**src/rtl/latch_bank_pkg.sv**
```systemverilog
// Shared types and helpers for the synchronous latch bank.
//   chan_state_t : per-channel filter state (HOLD = closed, OPEN = transparent)
//   cnt_width()  : width of the gate-filter counter for a given filter length
package latch_bank_pkg;

  typedef enum logic {
    HOLD = 1'b0,
    OPEN = 1'b1
  } chan_state_t;

  // The counter has to hold 0..filter, and is never narrower than one bit.
  function automatic int cnt_width(input int filter);
    int w;
    w = $clog2(filter + 1);
    if (w < 1) w = 1;
    return w;
  endfunction

endpackage

```
**src/rtl/latch_bank_chan.sv**
```systemverilog
// One latch channel: gate decode, counter-based glitch filter FSM, data
// register and capture-done pulse.
//   clk      : rising-edge clock
//   rst_n    : synchronous active-low reset
//   lock     : freeze all state when high
//   g        : raw gate input (polarity from GATE_ACTIVE_LOW)
//   d        : channel data in
//   q        : registered latch output
//   is_open  : 1 while the channel is transparent
//   captured : one-cycle pulse after the channel closes
module latch_bank_chan
  import latch_bank_pkg::*;
#(
  parameter int               WIDTH           = 8,
  parameter bit               GATE_ACTIVE_LOW = 1'b1,
  parameter int               FILTER_CYCLES   = 3,
  parameter logic [WIDTH-1:0] RESET_VALUE     = {WIDTH{1'b0}}
) (
  input  logic             clk,
  input  logic             rst_n,
  input  logic             lock,
  input  logic             g,
  input  logic [WIDTH-1:0] d,
  output logic [WIDTH-1:0] q,
  output logic             is_open,
  output logic             captured
);

  localparam int            CW       = cnt_width(FILTER_CYCLES);
  localparam logic [CW-1:0] CNT_LAST = CW'(FILTER_CYCLES - 1);

  chan_state_t      state, state_next;
  logic [CW-1:0]    cnt, cnt_next;
  logic [WIDTH-1:0] q_next;
  logic             captured_next;
  logic             ga;
  logic             mismatch;

  assign ga       = GATE_ACTIVE_LOW ? ~g : g;
  // Gate requests the opposite of the current state.
  assign mismatch = (state == HOLD) ? ga : ~ga;

  always_comb begin
    state_next    = state;
    cnt_next      = cnt;
    q_next        = q;
    captured_next = 1'b0;
    if (!lock) begin
      if (!mismatch) begin
        cnt_next = '0;
      end else if (cnt == CNT_LAST) begin
        state_next = (state == HOLD) ? OPEN : HOLD;
        cnt_next   = '0;
      end else begin
        cnt_next = cnt + 1'b1;
      end
      // Loading follows the pre-edge state: the closing edge still samples,
      // the opening edge does not.
      if (state == OPEN) q_next = d;
      captured_next = (state == OPEN) && (state_next == HOLD);
    end
  end

  // Register stage: state, filter counter, data and capture pulse.
  always_ff @(posedge clk) begin
    if (!rst_n) begin
      state    <= HOLD;
      cnt      <= '0;
      q        <= RESET_VALUE;
      captured <= 1'b0;
    end else begin
      state    <= state_next;
      cnt      <= cnt_next;
      q        <= q_next;
      captured <= captured_next;
    end
  end

  assign is_open = (state == OPEN);

endmodule

```
**src/rtl/latch_bank_sync.sv**
```systemverilog
// Bank of CHANNELS independent, fully synchronous latch channels.
//   C        : rising-edge clock
//   R        : synchronous active-low reset
//   D        : packed data, channel i at [i*WIDTH +: WIDTH]
//   G        : per-channel gate
//   LOCK     : global freeze, active-high
//   Q        : packed registered outputs, same packing as D
//   OPEN     : per-channel transparent flag
//   CAPTURED : per-channel one-cycle close pulse
module latch_bank_sync #(
  parameter int               WIDTH           = 8,
  parameter int               CHANNELS        = 4,
  parameter bit               GATE_ACTIVE_LOW = 1'b1,
  parameter int               FILTER_CYCLES   = 3,
  parameter logic [WIDTH-1:0] RESET_VALUE     = {WIDTH{1'b0}}
) (
  input  logic                      C,
  input  logic                      R,
  input  logic [CHANNELS*WIDTH-1:0] D,
  input  logic [CHANNELS-1:0]       G,
  input  logic                      LOCK,
  output logic [CHANNELS*WIDTH-1:0] Q,
  output logic [CHANNELS-1:0]       OPEN,
  output logic [CHANNELS-1:0]       CAPTURED
);

  for (genvar i = 0; i < CHANNELS; i++) begin : g_chan
    latch_bank_chan #(
      .WIDTH          (WIDTH),
      .GATE_ACTIVE_LOW(GATE_ACTIVE_LOW),
      .FILTER_CYCLES  (FILTER_CYCLES),
      .RESET_VALUE    (RESET_VALUE)
    ) u_chan (
      .clk     (C),
      .rst_n   (R),
      .lock    (LOCK),
      .g       (G[i]),
      .d       (D[i*WIDTH +: WIDTH]),
      .q       (Q[i*WIDTH +: WIDTH]),
      .is_open (OPEN[i]),
      .captured(CAPTURED[i])
    );
  end

endmodule
```
**config.mk**
```make
export PLATFORM = ihp-sg13g2
export DESIGN_NAME = latch_bank_sync
export DESIGN_NICKNAME = d
export VERILOG_FILES = /design/src/rtl/latch_bank_pkg.sv /design/src/rtl/latch_bank_chan.sv /design/src/rtl/latch_bank_sync.sv
export SDC_FILE = /design/constraint.sdc
export NUM_CORES = 1
export LEC_CHECK = 0
export ABC_CLOCK_PERIOD_IN_PS = 800
export BUFFER_PORTS_ARGS = -buffer_cell sg13g2_buf_2
export CAP_MARGIN = 40
export CORE_MARGIN = 24
export CORE_UTILIZATION = 37
export CTS_CLUSTER_SIZE = 5
export DETAILED_ROUTE_END_ITERATION = 6
export GPL_TIMING_DRIVEN = 0
export PLACE_DENSITY = 0.74
export SLEW_MARGIN = 20
export SYNTH_ARGS = -nofsm -noshare
export SYNTH_HDL_FRONTEND = slang
export SYNTH_SLANG_ARGS = --single-unit
```
**constraint.sdc**
```tcl
create_clock -name C -period 0.8 [get_ports C]
set_input_delay 0.08 -clock C [delete_from_list [all_inputs] [get_ports C]]
set_output_delay 0.08 -clock C [all_outputs]
set_load 0.03 [all_outputs]
```
=== After elaboration in Yosys (flattened, before gate mapping) ===
Index checks and enable logic that the tools add are counted.

* $add $sub $neg: 4
* Equality and inequality tests: 4
* Muxes and demuxes: 28
* Bitwise logic cells: 10
* Reductions and logical operators: 9

{| class="wikitable"
|+ Operators by type and width
! cell !! number
|-
| $mux 1 || 20
|-
| $mux 2 || 8
|-
| $not 1->1 || 10
|-
| $add 2x1->2 const B || 4
|-
| $eq 2x2->1 const B || 4
|-
| $reduce_and 2->1 || 4
|-
| $logic_and 1x1->1 || 4
|-
| $reduce_or 2->1 || 1
|}

* Bits in registers: 48
* Bits of input ports: 39
* Output and inout port bits: 40
* Word-level logic and storage cells: 71

=== Longest topological paths before layout ===
Gate-level depths: netlist (run 1).

* Depth in word-level cells: 6
* Mapped depth: 5
* Depth with buffers taken out: 3

=== Hierarchy ===
A second synthesis (run 1) with hierarchy kept.

* Cells, all modules: 220
* Area, all modules: 3940.9 um2

{| class="wikitable"
|+ Modules (own cells, without submodules)
! module !! times used !! cells each !! area each (um2) !! sequential area each (um2)
|-
| latch_bank_chan || 4 || 55 || 985.2 || 587.9
|}

=== Least setup slack after synthesis (run 1) ===
Ideal clock, no wire load.

* Kind: flip-flop to flip-flop
* Start: register g_chan[2].u_chan.state
* End: register g_chan[2].u_chan.q[0]
* Setup time: 0.126 ns
* Arrival: 0.590 ns
* Required time: 0.674 ns
* Path slack: 0.084 ns
* Stages on the path, launching flop included: 5
* Buffers on the path: 1
* Clock period less this slack: 0.716 ns
* Path through: dfrbpq_1 > nor2b_2 > buf_8 > nand2b_1 > a21oi_1

* Longest elaborated chain between the ends: 1

{| class="wikitable"
|+ Ends and longest elaborated chain
! what !! line !! text
|-
| start, declared || latch_bank_chan.sv:32 || <nowiki>chan_state_t state, state_next;</nowiki>
|-
| start signal, assigned || latch_bank_chan.sv:72 || <nowiki>state <= state_next;</nowiki>
|-
| $reduce_and 2->1 (no source line) || - ||
|-
| end signal, assigned || latch_bank_chan.sv:74 || <nowiki>q <= q_next;</nowiki>
|-
| end, declared || latch_bank_chan.sv:24 || <nowiki>output logic [WIDTH-1:0] q,</nowiki>
|}

Every way passes these cells.
A chain may end at the register's enable or synchronous reset.

=== Worst setup path after layout (run 1) ===
* Start: register g_chan[3].u_chan.state
* End: register g_chan[3].u_chan.captured

* Longest elaborated chain between the ends: 6
* Elaborated cells on any way between the ends: 7

{| class="wikitable"
|+ Ends and longest elaborated chain
! what !! line !! text
|-
| start, declared || latch_bank_chan.sv:32 ||
|-
| start signal, assigned || latch_bank_chan.sv:72 ||
|-
| $mux 1 || latch_bank_chan.sv:52 || <nowiki>state_next = (state == HOLD) ? OPEN : HOLD;</nowiki>
|-
| $mux 1 || latch_bank_chan.sv:51 || <nowiki>end else if (cnt == CNT_LAST) begin</nowiki>
|-
| $mux 1 || latch_bank_chan.sv:49 || <nowiki>if (!mismatch) begin</nowiki>
|-
| $mux 1 || latch_bank_chan.sv:48 || <nowiki>if (!lock) begin</nowiki>
|-
| $not 1->1 || latch_bank_chan.sv:60 || <nowiki>captured_next = (state == OPEN) && (state_next == HOLD);</nowiki>
|-
| $logic_and 1x1->1 * || latch_bank_chan.sv:60 ||
|-
| end signal, assigned || latch_bank_chan.sv:75 || <nowiki>captured <= captured_next;</nowiki>
|-
| end, declared || latch_bank_chan.sv:26 || <nowiki>output logic captured</nowiki>
|}

Mark *: on every way between the ends. The rest lies on a longest branch, timed or not. The select of a mux whose other input is x is not followed.

==> impl_metrics.json, run 1 <==
{
  "grt_max_degree": 9,
  "drv_fanout": 0,
  "cts_tree": "done",
  "io_buffer_count": 77,
  "htree_levels": 3,
  "vias_in_the_first_global_route": 2059,
  "taps": 0,
  "end_kind": "flip-flop",
  "total_switching_power_mw": 0.658,
  "power.clock.fraction": 0.207,
  "critical_path_peak_fanout": 4,
  "fill_cells": 613,
  "final.period_utilization": 0.959,
  "std_cell_rows": 27,
  "inserted_diodes": 0,
  "die_footprint_um2": 23300,
  "r2r_start": "g_chan[3].u_chan.is_open",
  "antenna_found_initial": 0,
  "groute.usage.overall": 0.0548,
  "setup_repair_after_global_routing_missed_its_margin": "yes",
  "worst_path_largest_cell_delay_ps": 200,
  "global_route.usage.metal3": 0.0826,
  "final.setup_skew_ps": 5.22,
  "worstReg2RegEnd": "g_chan[3].u_chan.captured",
  "clock_path_buffers": 2,
  "numCtsBuffers": 9,
  "detail_route.wl_per_cell_um": 23.7,
  "setup.worst_path.class": "reg -> reg",
  "finalWirelength_um": 9510,
  "total_power_per_unit_cell_area_nw_per_um2": 765,
  "metal2_length_um": 5590,
  "postSynthCellCount": 226,
  "post_synthesis_sequential_element_count": 48,
  "floorplan.initialDensity": 0.381,
  "slew_viol_final": 0,
  "design.final.nets": 443,
  "hold_start": "D[23]",
  "die_w_um": 153,
  "dr.pass1.iters": 4,
  "overall_power_mw": 4.49,
  "detail_route.iter0.violations": 83,
  "pwr-share-seq": 0.730,
  "min_delay_worst_endpoint": "g_chan[2].u_chan.q[7]",
  "ys.warnings.count": 1,
  "timing.reg2reg.worst_path_depth": 5,
  "critical_path.cell_chain": "nor2b_2, buf_8, buf_1, nand3_1, nor2_1",
  "clock_tree.root_cell": "buf_4",
  "crit_path_start_kind": "flip-flop",
  "clock-sinks": 48,
  "clk-insertion-delay-late_ps": 230,
  "final_period_minus_worst_setup_slack_ps": 767,
  "antenna_left": 0,
  "min_delay_path_depth": 3,
  "power.ir.vdd_worst_mv": 3.33,
  "sw_frac_of_total": 0.147,
  "worst_margin_slew_ps": 203,
  "use_metal2": 0.144,
  "vias_per_cell": 4.91,
  "metal4WireLength_um": 102,
  "use_metal4": 0,
  "setup_violation_total_in_the_final_timing_report": 0,
  "detailedPlacementHpwl_um": 7200,
  "clk_transition_reported_paths_ps": 50,
  "final.setup.tns_ps": 0,
  "slowest_stage": "dfrbpq_2",
  "regToRegSetupSlack_ps": 30,
  "max_freq_mhz": 1300,
  "fin_util": 0.551,
  "die-height_um": 153,
  "metal3_wirelength_um": 3810,
  "ys_seq_area_frac": 0.581,
  "layout-area-overhead-vs-synth_pct": 44.8,
  "post_synth_instance_area_um2": 4050,
  "slew_headroom": 0.919,
  "grt_pass1_wl_um": 14000,
  "outcome": "finished clean",
  "maxCapViolations": 0,
  "via_count": 1972,
  "place.gp.congestion": 0.534,
  "critical_path_required_ps": 920,
  "coreArea_um2": 10600,
  "power.leakage_nw": 330,
  "p_int_mw": 3.83,
  "worst-endpoint-arrival_ps": 880,
  "comb_power_share": 0.063,
  "timing.final.hold_violations": 0,
  "pin_count": 79,
  "postSynthAreaPerCell_um2": 17.9,
  "global_route.overflow_total": 0,
  "hold_path.class": "in -> reg",
  "route.detailed.drc": 0,
  "grt-busiest-layer": "Metal2",
  "synth.distinct_cells": 22,
  "drive_gt1_frac": 0.311
}
==> Yosys cell counts <==
cell type,count,area share
dfrbpq_1,48,0.58
a21oi_1,36,0.081
nand2b_1,35,0.078
nand2_1,32,0.057
nand3_1,15,0.034
buf_1,11,0.020
o21ai_1,11,0.025
buf_8,7,0.041
nor2_1,7,0.013
nand3b_1,4,0.013
nor2b_2,4,0.013
xor2_1,4,0.014
or3_1,3,0.0094
and2_1,1,0.0022
and3_1,1,0.0031
and4_1,1,0.0036
buf_2,1,0.0022
buf_4,1,0.0036
inv_1,1,0.0013
nor2_2,1,0.0027
nor3_1,1,0.0022
tiehi,1,0.0018
==> placed cells by master, fill, tap and decap left out <==
cell | netlist | final
buf_2 | 1 | 85
tiehi | 1 | 48
dfrbpq_1 | 48 | 44
nand2b_1 | 35 | 35
a21oi_1 | 36 | 32
nand2_1 | 32 | 28
buf_1 | 11 | 24
dlygate4sd3_1 | 0 | 17
nand3_1 | 15 | 15
buf_8 | 7 | 12
o21ai_1 | 11 | 11
buf_4 | 1 | 10
nor2_1 | 7 | 7
nor2b_2 | 4 | 4
xor2_1 | 4 | 4
nand3b_1 | 4 | 4
nand2_2 | 0 | 4
a21oi_2 | 0 | 4
dfrbpq_2 | 0 | 4
or3_1 | 3 | 3
inv_1 | 1 | 1
nor2_2 | 1 | 1
and3_1 | 1 | 1
nor3_1 | 1 | 1
and2_1 | 1 | 1
and4_1 | 1 | 1
buf_16 | 0 | 1
==> worst max-delay path: cells and delay by family (launching register included) <==
| family | cells | cell delay (ps) |
|---|---|---|
| AND/OR/NAND/NOR | 3 | 290 |
| buffers and inverters | 2 | 170 |
| flip-flops | 1 | 200 |
==> logic make-up (layout without fill, tap and decap cells) <==
logic type             count (synthesis)  count (layout)  share of synthesized area
AND/OR/NAND/NOR                      105             105                      0.230
flip-flops                            48              48                      0.581
AO/OA/AOI/OAI                         47              47                      0.105
buffers and inverters                 21             150                     0.0677
XOR/XNOR                               4               4                     0.0143
other                                  1              48                    0.00179
==> sequential cells by signal, indices dropped and copies added (netlist names) <==
name	cells
g_chan.u_chan.is_open	4
g_chan.u_chan.captured	4
g_chan.u_chan.cnt	8
g_chan.u_chan.q	32
==> worst max path at each step <==
stage	startpoint	end	cells after the start
global placement	g_chan[2].u_chan.is_open	g_chan[2].u_chan.q[6]	4
finish	g_chan[3].u_chan.is_open	g_chan[3].u_chan.captured	5
floorplan	g_chan[2].u_chan.is_open	g_chan[2].u_chan.q[0]	4
CTS	g_chan[1].u_chan.is_open	g_chan[1].u_chan.captured	5
global route	g_chan[2].u_chan.is_open	g_chan[2].u_chan.q[1]	5
detailed placement	g_chan[1].u_chan.is_open	g_chan[1].u_chan.captured	5
==> metal layers <==
layer | vias up | share of wire
Metal4 | 0 | 0.011
Metal3 | 24 | 0.40
Metal5 | - | 0
Metal1 | 1090 | -
Metal2 | 858 | 0.59
==> cell type report <==
| cell class | instances | area (um2) | area share |
|---|---|---|---|
| sequential | 48 | 2360 | 0.402 |
| multi-input combinational | 156 | 1450 | 0.248 |
| timing repair buffer | 121 | 1300 | 0.222 |
| tie | 48 | 348 | 0.0594 |
| buffer | 19 | 263 | 0.0449 |
| clock buffer | 9 | 131 | 0.0223 |
| inverter | 1 | 5.44 | 0.000929 |
==> metrics by stage <==
step                setup slack, ps  instances  hold slack, ps  area [um2]
finish                         32.7        402            12.4        5860
global route                  -17.8        402          0.0887        5860
CTS                           -3.40        386           0.334        5490
detailed placement             -247        362             253        5180
global placement              -23.4        350             250        5090
floorplan                      84.1        273             165        4390
==> what timing repair did <==
item,in CTS,in global routing
setup buffers,11,4
gates resized for setup,12,26
setup endpoints to repair,35,36
hold buffers,4,13
pin swaps,0,4
hold endpoints to repair,4,13
==> power by group through the flow <==
stage | Combinational (mW) | Sequential [mW] | Clock [mW]
floorplan | 0.109 | 3.32 | 0
global placement | 0.200 | 3.32 | 0
detailed placement | 0.216 | 3.32 | 0
CTS | 0.232 | 3.27 | 0.972
global route | 0.310 | 3.27 | 1.05
finish | 0.282 | 3.27 | 0.930
(Power assumes the default switching activity.)
==> inputs of run 2 (changes only) <==
- CAP_MARGIN: 40 -> unset
- CORE_UTILIZATION: 37 -> 46
- GPL_TIMING_DRIVEN: 0 -> unset
- PLACE_DENSITY: 0.74 -> 0.87
==> impl_metrics.json, run 2 (synthesis results as in run 1) <==
{
  "clk-insertion-delay-late_ps": 230,
  "numCtsBuffers": 9,
  "multi_input_comb_area_um2": 1420,
  "final_common_cell": "buf_2",
  "setup.worst_path.class": "reg -> out",
  "taps": 0,
  "timing.final.hold_violations": 0,
  "slew_headroom": 0.944,
  "worst-endpoint-arrival_ps": 650,
  "inserted_diodes": 0,
  "end_kind": "primary output",
  "grt_pass1_wl_um": 12000,
  "coreArea_um2": 8490,
  "die_w_um": 142,
  "htree_levels": 3,
  "final.setup.tns_ps": 0,
  "clock-sinks": 48,
  "layout.area.seq_um2": 2350,
  "die_footprint_um2": 20100,
  "design.final.nets": 415,
  "fin_worst_hold_slack_ps": 17.9,
  "total_power_per_unit_cell_area_nw_per_um2": 823,
  "placed_cells": 360,
  "final.setup_skew_ps": 4.66,
  "clock_tree.root_cell": "buf_4",
  "critical_path_peak_fanout": 3,
  "route.detailed.drc": 0,
  "overall_power_mw": 4.40,
  "outcome": "finished clean",
  "maxCapViolations": 0,
  "die-height_um": 142,
  "hold_path.class": "in -> reg",
  "setup_violation_total_in_the_final_timing_report": 0,
  "io_buffer_count": 78,
  "crit_path_start_kind": "flip-flop",
  "setup_repair_after_global_routing_missed_its_margin": "no",
  "global_route.overflow_total": 0,
  "antenna_found_initial": 0,
  "max_freq_mhz": 1370,
  "std_cell_rows": 24,
  "power.ir.vdd_worst_mv": 9.02,
  "critical_path.cell_chain": "buf_1, buf_2",
  "drive_gt1_frac": 0.281,
  "antenna_left": 0,
  "groute.usage.overall": 0.0551,
  "detail_route.wl_per_cell_um": 21.2,
  "vias_per_cell": 4.97,
  "slowest_stage": "dfrbpq_1",
  "slew_viol_final": 0,
  "detail_route.iter0.violations": 70,
  "vias_in_the_first_global_route": 1870,
  "critical_path_required_ps": 720,
  "largest-register": "g_chan.u_chan.q",
  "pin_count": 79,
  "worst_margin_slew_ps": 139,
  "drv_fanout": 0,
  "layout_top_registers": "g_chan.u_chan.q: 32 flops, g_chan.u_chan.cnt: 8 flops",
  "finalWirelength_um": 7920,
  "layout-area-overhead-vs-synth_pct": 31.9,
  "final_cells": 374,
  "final_cell_mix": "86 x buf_2, 48 x dfrbpq_1, 48 x tiehi",
  "final.period_utilization": 0.909,
  "clk_transition_reported_paths_ps": 50,
  "fill_cells": 449,
  "place.gp.congestion": 0.546,
  "cts_tree": "done",
  "final_period_minus_worst_setup_slack_ps": 727,
  "post_cts.repair.setup_buffers": 0,
  "power.leakage_nw": 223,
  "floorplan.initialDensity": 0.477,
  "worst_path_largest_cell_delay_ps": 190,
  "grt_max_degree": 9,
  "dr.pass1.iters": 4,
  "detailedPlacementHpwl_um": 6460,
  "largest_reg_flops": 32,
  "via_count": 1859,
  "clock_path_buffers": 2
}
## run 2: cell type report
cell class	count	area share
Timing Repair Buffer	112	0.204
Tie cell	48	0.0652
Inverter	1	0.00102
Sequential cell	48	0.440
Clock buffer	9	0.0245
Multi-Input combinational cell	156	0.265
## run 2: worst paths after layout
path / startpoint / endpoint / slack [ps] / depth (start not counted)
worst max-delay path: g_chan[1].u_chan.is_open / OPEN[1] / 70 / 2
worst min register to register: g_chan[3].u_chan.q[0] / g_chan[3].u_chan.q[0] / 310 / 2
worst max register to register: g_chan[2].u_chan.is_open / g_chan[2].u_chan.q[5] / 70 / 4
worst min-delay path: G[1] / g_chan[1].u_chan.captured / 20 / 3
## run 2: report_power, final
part	total [mW]	switching, mW	internal (mW)
clock network	0.895	0.481	0.413
registers	3.27	0.0109	3.26
logic	0.227	0.114	0.113
total	4.40	0.606	3.79
## run 2: metrics by stage
stage | setup slack, ps | util | cell area, um2
after floorplan | 84.1 | - | 4390
after global placement | 56.9 | 0.603 | 5120
after detailed placement | 11.1 | 0.603 | 5120
after CTS | 45.4 | 0.618 | 5250
after global routing | 6.79 | 0.629 | 5340
final | 72.6 | 0.629 | 5340
## run 2: critical path: cells and delay by family, from the launching register on
| kind | cells | cell delay (ps) |
|---|---|---|
| DFF | 1 | 190 |
| buffers and inverters | 2 | 230 |
## run 2: timing repair
action,in CTS,in global routing
endpoints found under the setup margin,0,5
hold buffers,0,5
gates resized for setup,0,4
hold endpoints to repair,0,5
## run 2: per-layer routing
| layer | track usage | routed length, um | up-vias |
|---|---|---|---|
| Metal1 | - | - | 1033 |
| Metal2 | 0.147 | 4620 | 806 |
| Metal3 | 0.0813 | 3240 | 20 |
| Metal4 | 0 | 58 | 0 |
| Metal5 | 0 | 0 | - |
